File: src/rtl/timer_digit_counter.sv
// MM:SS BCD timer digits: per-digit editing in EDIT, 1 Hz countdown in RUN,
// completion flag in DONE. All outputs come straight from flops.
//
// state | meaning
// ------+-----------------------------------------------------------
// EDIT  | digits editable via one-hot select + inc/dec; start arms RUN
// RUN   | digits count down on each 1 Hz tick; stop pauses to EDIT
// DONE  | countdown reached 00:00; any user pulse returns to EDIT
module timer_digit_counter #(
  parameter int unsigned MIN_TENS_MAX = 9,
  parameter int unsigned SEC_TENS_MAX = 5
) (
  input  logic        i_clk,
  input  logic        i_rst_n,
  input  logic [3:0]  i_digit_select,
  input  logic        i_inc,
  input  logic        i_dec,
  input  logic        i_start,
  input  logic        i_stop,
  input  logic        i_tick_1hz,
  output logic [15:0] o_digits,
  output logic        o_running,
  output logic        o_done
);

  typedef enum logic [1:0] {
    ST_EDIT = 2'b00,
    ST_RUN  = 2'b01,
    ST_DONE = 2'b10
  } state_t;

  localparam logic [3:0] MAX_D0 = 4'd9;
  localparam logic [3:0] MAX_D1 = SEC_TENS_MAX[3:0];
  localparam logic [3:0] MAX_D2 = 4'd9;
  localparam logic [3:0] MAX_D3 = MIN_TENS_MAX[3:0];
  localparam logic [3:0][3:0] DIGIT_MAX = {MAX_D3, MAX_D2, MAX_D1, MAX_D0};

  state_t          state_q, state_d;
  logic [3:0][3:0] digits_q, digits_d;
  logic [3:0][3:0] count_dn;
  logic            count_zero;
  logic            edit_ok;
  logic            running_q, done_q;

  function automatic logic [3:0] wrap_inc(input logic [3:0] v, input logic [3:0] mx);
    return (v >= mx) ? 4'd0 : v + 4'd1;
  endfunction

  function automatic logic [3:0] wrap_dec(input logic [3:0] v, input logic [3:0] mx);
    return (v == 4'd0 || v > mx) ? mx : v - 4'd1;
  endfunction

  // One-second decrement of MM:SS with borrow rippling up through the digits.
  always_comb begin
    count_dn = digits_q;
    if (digits_q[0] != 4'd0) begin
      count_dn[0] = digits_q[0] - 4'd1;
    end else if (digits_q[1] != 4'd0) begin
      count_dn[0] = MAX_D0;
      count_dn[1] = digits_q[1] - 4'd1;
    end else if (digits_q[2] != 4'd0) begin
      count_dn[0] = MAX_D0;
      count_dn[1] = MAX_D1;
      count_dn[2] = digits_q[2] - 4'd1;
    end else if (digits_q[3] != 4'd0) begin
      count_dn[0] = MAX_D0;
      count_dn[1] = MAX_D1;
      count_dn[2] = MAX_D2;
      count_dn[3] = digits_q[3] - 4'd1;
    end
  end

  assign count_zero = (count_dn == '0);
  assign edit_ok    = $onehot(i_digit_select) && (i_inc ^ i_dec);

  always_comb begin
    state_d  = state_q;
    digits_d = digits_q;
    case (state_q)
      ST_EDIT: begin
        if (i_start) begin
          if (digits_q != '0) state_d = ST_RUN;
        end else if (edit_ok) begin
          for (int i = 0; i < 4; i++) begin
            if (i_digit_select[i]) begin
              digits_d[i] = i_inc ? wrap_inc(digits_q[i], DIGIT_MAX[i])
                                  : wrap_dec(digits_q[i], DIGIT_MAX[i]);
            end
          end
        end
      end
      ST_RUN: begin
        // A tick coinciding with stop is dropped so the paused value is stable.
        if (i_stop) begin
          state_d = ST_EDIT;
        end else if (i_tick_1hz) begin
          digits_d = count_dn;
          if (count_zero) state_d = ST_DONE;
        end
      end
      ST_DONE: begin
        digits_d = '0;
        if (i_start || i_stop || i_inc || i_dec) state_d = ST_EDIT;
      end
      default: begin
        state_d = ST_EDIT;
      end
    endcase
  end

  always_ff @(posedge i_clk or negedge i_rst_n) begin
    if (!i_rst_n) begin
      state_q   <= ST_EDIT;
      digits_q  <= '0;
      running_q <= 1'b0;
      done_q    <= 1'b0;
    end else begin
      state_q   <= state_d;
      digits_q  <= digits_d;
      running_q <= (state_d == ST_RUN);
      done_q    <= (state_d == ST_DONE);
    end
  end

  assign o_digits  = digits_q;
  assign o_running = running_q;
  assign o_done    = done_q;

endmodule

File: config.mk
export PLATFORM = asap7
export DESIGN_NAME = timer_digit_counter
export DESIGN_NICKNAME = d
export VERILOG_FILES = /design/src/rtl/timer_digit_counter.sv
export SDC_FILE = /design/constraint.sdc
export NUM_CORES = 1
export LEC_CHECK = 0
export ABC_AREA = 0
export BUFFER_PORTS_ARGS = -buffer_cell BUFx2_ASAP7_75t_R
export CAP_MARGIN = 20
export CORE_ASPECT_RATIO = 1.25
export CORE_MARGIN = 1.5
export CORE_UTILIZATION = 61
export CORNER = WC
export CTS_BUF_LIST = BUFx4_ASAP7_75t_R
export DETAILED_ROUTE_END_ITERATION = 6
export HOLD_SLACK_MARGIN = 5.0
export PLACE_DENSITY = 0.95
export SLEW_MARGIN = 40
export SYNTH_ARGS = -nofsm -noshare
export SYNTH_HDL_FRONTEND = slang
export SYNTH_SLANG_ARGS = --single-unit
File: constraint.sdc
# times in ps, capacitances in fF
create_clock -name i_clk -period 580 [get_ports i_clk]
set_clock_uncertainty 15 [all_clocks]
set_input_delay 58 -clock i_clk [delete_from_list [all_inputs] [get_ports i_clk]]
set_output_delay 58 -clock i_clk [all_outputs]
set_load 2 [all_outputs]
==> run summary, run 1 <==
The flow ran to the end, and the final reports show no timing, DRC or antenna violations. Global routing used 8.43% of the available tracks across all layers. The sort of element at the start of the critical path is a flop.

The count of endpoints failing setup in the final report was 0. The layout has 250 filler cells. The number of design rule violations left after detail routing is 0. TritonCTS created 3 clock buffers.

After legalization and detailed placement, the total HPWL measured 571 um. The post-layout worst setup margin was 59.6 ps; the pin slew with the least headroom to its limit was 132 ps. Summed over all failing endpoints, the final setup total negative slack is 0 ps. The first-pass GRT wire length came out at 1180 um. The diode insertion count for antenna repair is 0, and the highest fanout seen on the critical path is 10. The die width is 9.51 um.

The tools report the power share of the sequential group as 18.5%. For the via count of the first global-routing pass, the log shows 2616. In this run the vertical extent of the chip is 11.1 um. The tools report the post-synthesis instance total as 282. The share of flip-flops with an asynchronous set or reset after synthesis was 100%; the power per unit of standard cell area was 7770 nW/um2. After detailed routing, the number of vias per cell comes to 7.63. The last weighted congestion value of the routability-driven placer is 0.552. Input and output buffers added on the ports amount to 28. The number of post-CTS setup repair buffers is 0. Setup repair after global routing left no endpoint under its margin.

The count of nets left with antenna violations once routing finished came out at 0. The sequential-to-total area share from yosys stat was 21.1%; the total number of vias was 2952. The final-report max-slew violation count is 0.

The sink count of the clock tree came out at 18. Max-cap violations in this run came to 0. The run gives 32 as the initial DRC count.

Setup slack on the worst reg-to-reg path comes out at 60 ps. The tools report the number of I/O pins as 29. For the arrival time at the worst endpoint, the log shows 553 ps. Flip-flop and latch count after synthesis: 18. The maximum buffer depth of the clock tree is 2, and the area occupied by registers is 6.82 um2. After global routing the overflow that remains totals 0. CTS placed an instance of BUFx4_ASAP7_75t_R at the clock tree root. After detailed routing, the average wire length per cell comes to 1.93 um. The H-tree depth is 1.

Total number of yosys warnings: 1. The utilization after layout was 71.6%. The path type of the worst min-delay path is input port to asynchronous set/reset pin. The biggest area consumer among synthesized cells is DFFASRHQNx1_ASAP7_75t_R.

The internal portion of the total power is 0.153 mW. Among all flip-flop cells after synthesis, the most frequent one is DFFASRHQNx1_ASAP7_75t_R. In this run the mean area of a mapped cell was 0.114 um2. The endpoint identified for the worst register-to-register timing path is state_q[0]$_DFF_PN0_. The netlist uses 39 different library cells. Combinational cell fraction of total power: 75.3%. The critical path in this run is classified as flop to flop.

The post-route netlist has 36.2% of its cells at a drive strength greater than 1. The floorplan has 29 rows. The worst path needs 520 ps of the cycle, external delays included. The required arrival time at the worst endpoint was 613 ps; the clock-pin transition on the worst setup and hold timing paths was 35 ps.

Most common cell after layout, fill and taps aside: BUFx2_ASAP7_75t_R. Summed over all nets, the switching power comes to 0.129 mW. The tools report the start of the worst register-to-register path as o_digits[3]$_DFFE_PN0P_. The total area inside the core boundary comes to 50.7 um2. TritonCTS built the clock tree. The net switching share of the total power was 45.6%; the starting density of the core was 63.6%. In the final design database the tool counted 341 nets. Measured in cells, the most critical reg-to-reg path has a length of 7. The logs give 6.2% for the part of the total power dissipated in the clock network and 21.5 um2 for the area occupied by multi-input gates. Dividing the final minimum period by the clock period gives 89.7%. The run gives 4 as the iteration count of the initial detailed-routing pass. The floorplan step defined a die boundary enclosing 106 um2. Peak clock frequency supported by timing: 1920 MHz. The area growth from synthesis to layout is 12.7%.

VDD sags by at most 0.00128 V. The maximum number of pins on one net before global-route repair is 19. For the post-synthesis instance area, the log shows 32.3 um2.

The share of synthesized area in the top cell type comes to 21.1%. The final-report hold violation count came out at 0. Summed over all layers, the routed wires come to 745 um. Sorting the synthesized cells by area gives the leading types as DFFASRHQNx1_ASAP7_75t_R (21%), AO21x1_ASAP7_75t_R (9.2%), OA21x2_ASAP7_75t_R (7.9%), NAND2x1_ASAP7_75t_R (6.0%), AND3x1_ASAP7_75t_R (4.9%). For this design the static power due to leakage is 371 nW.

In the layout the commonest cells are BUFx2_ASAP7_75t_R (49), AO21x1_ASAP7_75t_R (34), INVx1_ASAP7_75t_R (28). The run gives 76 ps as the clock latency on the worst-skew pair. For the post-placement setup slack, the log shows 69.4 ps. The element type at the critical path end is a flop. The run gives 58.7% as the tightest slew margin relative to the limit.
## worst max path at each step
stage                                           to                     from
final                         state_q[0]$_DFF_PN0_  o_digits[3]$_DFFE_PN0P_
after detailed placement          o_done$_DFF_PN0_  o_digits[3]$_DFFE_PN0P_
after global routing          state_q[0]$_DFF_PN0_  o_digits[3]$_DFFE_PN0P_
after CTS                     state_q[0]$_DFF_PN0_  o_digits[3]$_DFFE_PN0P_
after global placement            o_done$_DFF_PN0_  o_digits[3]$_DFFE_PN0P_
after floorplan           o_digits[14]$_DFFE_PN0P_  o_digits[2]$_DFFE_PN0P_
## layer usage
layer  routed length, um  global-route usage [%]  part of all wire (%)
M7                     0                       0                     0
M6                     0                       0                     0
M5                    18                    1.86                   2.4
M4                   103                    1.87                    14
M3                   412                    19.9                    55
M2                   210                    16.5                    28
## cell usage after synthesis (5+ instances only)
master,count
AND2x2_ASAP7_75t_R,11
AND3x1_ASAP7_75t_R,18
AND4x1_ASAP7_75t_R,13
AO21x1_ASAP7_75t_R,34
AO221x1_ASAP7_75t_R,5
AO32x1_ASAP7_75t_R,10
AOI21x1_ASAP7_75t_R,11
BUFx2_ASAP7_75t_R,11
BUFx3_ASAP7_75t_R,6
BUFx6f_ASAP7_75t_R,7
DFFASRHQNx1_ASAP7_75t_R,18
INVx1_ASAP7_75t_R,28
NAND2x1_ASAP7_75t_R,22
OA21x2_ASAP7_75t_R,25
OAI21x1_ASAP7_75t_R,7
OR2x2_ASAP7_75t_R,5
OR3x1_ASAP7_75t_R,9
XNOR2x2_ASAP7_75t_R,5
## through the flow
stage | total power, mW | hold slack, ps | cell area, um2 | instances
2_1_floorplan | 0.236 | 14.8 | 33.0 | 299
3_3_place_gp | 0.259 | 68.4 | 35.7 | 379
3_5_place_dp | 0.262 | 69.5 | 35.7 | 379
4_1_cts | 0.280 | 5.66 | 36.2 | 385
5_1_grt | 0.292 | 7.29 | 36.3 | 387
6_report | 0.282 | 4.02 | 36.3 | 387
## cell type report
type | count | area share [%]
clock buffers | 3 | 0.842
well taps | 58 | 4.65
tie cells | 18 | 2.17
multi-input cells | 208 | 59.3
flip-flops and latches | 18 | 18.8
repair buffers | 51 | 10.3
clock inverters | 1 | 0.160
inverters | 30 | 3.81
## worst max-delay path: stages, from the launching register on
cell                     delay, ps
DFFASRHQNx1_ASAP7_75t_R        117
AND4x1_ASAP7_75t_R             111
NAND2x1_ASAP7_75t_R             45
OR4x1_ASAP7_75t_R               63
OA211x2_ASAP7_75t_R             55
INVx1_ASAP7_75t_R               14
OR5x1_ASAP7_75t_R               37
AO21x2_ASAP7_75t_R              35
## cell families (layout without fill, tap and decap cells)
family / Yosys count / in the layout / synth area share [%]
AND/OR/NAND/NOR: 98 / 98 / 29.3
AO/OA/AOI/OAI: 103 / 103 / 34.0
buffers and inverters: 55 / 85 / 11.9
other: 1 / 18 / 0.136
flip-flops: 18 / 18 / 21.1
XOR/XNOR: 7 / 7 / 3.52
## registers in the layout (all words and copies together), names as in the netlist
register,count
o_digits,16
o_done,1
state_q,1
## power groups by stage
| stage | sequential (mW) | combinational, mW | clock (mW) |
|---|---|---|---|
| after floorplan | 0.0535 | 0.182 | 0 |
| after global placement | 0.0526 | 0.207 | 0 |
| after detailed placement | 0.0529 | 0.209 | 0 |
| after CTS | 0.0521 | 0.210 | 0.0173 |
| after global routing | 0.0529 | 0.221 | 0.0181 |
| final | 0.0522 | 0.213 | 0.0175 |
## repair_timing
item / in CTS / in global routing
resized for setup: 0 / 0
hold buffers: 2 / 0
endpoints found under the hold margin: 19 / 0
No activity file was read; power rests on OpenSTA's default activity.
==> run 2, diff against run 1 <==
BUFFER_PORTS_ARGS = -buffer_cell BUFx4_ASAP7_75t_R   (was -buffer_cell BUFx2_ASAP7_75t_R)
==> run 2 against run 1 <==
Net effect:
- setup slack got worse by 0.80 ps
- combinational power rose by 3%
- flip-flop and latch count unchanged
- sequential share of layout area is 0.33 points lower
- non-clock buffer count shrank 2
- global-route usage fell by 0.069 points
- total power grew 2.3%
- clock power about the same
==> run summary, run 2 (synthesized netlist as in run 1, its figures left out) <==
The flow ran to the end, and the final reports show no timing, DRC or antenna violations. The sink count of the clock tree was 18. After clock tree synthesis, the clock-pin slew on the worst setup and hold paths is 34 ps. Measured along the x axis, the die boundary spans 9.51 um.

The completed layout was analyzed and its total power is 0.289 mW. Based on the critical path, the design can be clocked at up to 1920 MHz. In this run the standard cell core region covers 50.7 um2. Setup total negative slack on the finished layout was measured at 0 ps. Area added between synthesis and finish: 14.6%.

The critical path in this run is classified as flop to flop. Setup violations remaining at the end of the flow were counted as 0. Routability-driven placement finished with a final weighted congestion of 0.541. Entering global routing, the biggest net connects 21 pins. Dividing the detail-routed wire length by the instance count gives 1.86 um. In the final design database the tool counted 339 nets.

TritonCTS built the clock tree. Fraction of layout cells with a size suffix above 1: 35.8%. The run gives 3 as the iteration count of the initial detailed-routing pass. Leaving out fill and tap cells, the most frequent cells in the layout are AO21x1_ASAP7_75t_R (34), BUFx4_ASAP7_75t_R (31), INVx1_ASAP7_75t_R (28). Once detail routing completed, the nets flagged for antenna violations numbered 0. The path type of the worst min-delay path is input port to flop.

Walking the worst path, the cells encountered are AND4x1 -> NAND2x1 -> OR4x1 -> OA211x2 -> INVx1 -> OR5x1 -> AO21x2. The largest individual stage delay along the critical path comes from the cell DFFASRHQNx1_ASAP7_75t_R. The routed layout has 2895 vias. The final critical path takes up 89.9% of the cycle. At the pin with the least slew margin, the transition time is 130 ps. After detailed routing, the total wire length is 715 um.

For the via count of the first global-routing pass, the log shows 2573. The logs give 2 for the maximum buffer depth of the clock tree and 555 ps for the arrival time at the worst endpoint. The final-report max-slew violation count is 0. In this run the power density over the cells is 7810 nW/um2. The most common cell after layout, fill and taps aside was AO21x1_ASAP7_75t_R. The HPWL after detailed placement is 548 um, and the row count is 29. Number of design rule violations left after detail routing: 0. STA classifies the critical path startpoint as a flop. The number of flip-flops under the largest register name came out at 16. In this run the static leakage power is 391 nW. The tools report the cell count after placement as 379.

The logs give 0 for the aggregate global routing overflow and 75 ps for the clock latency on the worst-skew pair. The run gives 0 as the final-report hold violation count. The first-pass GRT wire length is 1170 um. For the number of clock buffers inserted by TritonCTS, the log shows 3. Cells fill 72.9% of the core in the end.

The height of the chip came out at 11.1 um. Before CTS, the worst setup slack after placement is 68.4 ps. Starting density of the core: 63.6%. For the finished layout, the period the worst path requires is 521 ps.

The maximum cell stage delay along the critical path is 118 ps, and the via density per instance is 7.52. Setup repair after global routing left no endpoint under its margin. The tightest slew margin relative to the limit is 59.5%.

Worst voltage drop across the vdd grid: 0.00157 V. The number of I/O pins was 29; the count of input and output buffers was 28. 0 antenna diodes ended up in the layout. STA classifies the critical path endpoint as a flop. Setup slack closes at 58.8 ps.

Along the worst path, the maximum fanout reaches 10. The cell sitting at the root of the clock tree is a BUFx4_ASAP7_75t_R. Across the run, the number of max-cap violations was 0. At the worst endpoint, the required time is 614 ps. Across every metal layer, demand over resource in global routing totals 8.36%. Area of the die: 106 um2. For the H-tree depth, the log shows 1. The initial DRC count was 112. The count of cells in the finished layout, fillers not included, comes to 385.
==> run 2: cell count changes in the layout (fill, tap and decap cells not counted) <==
cell,previous run,this run
BUFx2_ASAP7_75t_R,49,21
BUFx3_ASAP7_75t_R,2,0
BUFx4_ASAP7_75t_R,3,31
==> run 2: path summary, 6_finish.rpt <==
path / start / depth (start not counted) / endpoint / slack (ps)
max in group asynchronous: i_rst_n / 3 / o_digits[5]$_DFFE_PN0P_ / 482
max: o_digits[2]$_DFFE_PN0P_ / 7 / state_q[0]$_DFF_PN0_ / 59
min reg2reg: o_digits[5]$_DFFE_PN0P_ / 3 / o_digits[5]$_DFFE_PN0P_ / 131
max reg2reg: o_digits[2]$_DFFE_PN0P_ / 7 / state_q[0]$_DFF_PN0_ / 59
min: i_stop / 3 / o_done$_DFF_PN0_ / 8
min in group asynchronous: i_rst_n / 3 / o_digits[12]$_DFFE_PN0P_ / 34
==> run 2: area by class of cell <==
class | count | area, um2
Sequential cell | 18 | 6.82
Tie cell | 18 | 0.787
Multi-Input combinational cell | 208 | 21.5
Clock inverter | 1 | 0.0583
Tap cell | 58 | 1.69
Clock buffer | 3 | 0.306
Timing Repair Buffer | 49 | 4.39
Inverter | 30 | 1.39
Fill cell | 250 | 13.7
==> run 2: worst max-delay path: cells and delay by family (launching register included) <==
kind                   cells  cell delay (ps)
AND/OR/NAND/NOR            4              256
flip-flops                 1              118
AO/OA/AOI/OAI              2               89
buffers and inverters      1               15
==> run 2: routing by layer <==
layer  up-vias  track usage, %  wire length [um]
M1        1083               -                 -
M2        1520            16.8               202
M3         267            19.5               402
M4          23            2.03                97
M5           2            1.46                12
M6           0               0                 0
M7           -               0                 0
==> run 2: where the power goes <==
part / internal [mW] / switching (mW)
registers: 0.0446 / 0.00801
logic: 0.109 / 0.109
clock network: 0.00768 / 0.00982
total: 0.161 / 0.127
==> run 2: what timing repair did <==
item                                   in CTS  in global routing
gates resized for setup                     0                  0
setup buffers                               0                  0
hold buffers                                2                  0
endpoints found under the hold margin      18                  0
==> run 2: per-stage QoR <==
stage          hold WS (ps)  instance area (um2)
2_1_floorplan          14.8                 33.0
3_3_place_gp           59.8                 36.5
3_5_place_dp           60.3                 36.5
4_1_cts                9.23                 37.0
5_1_grt                9.54                 37.0
6_report               8.40                 37.0
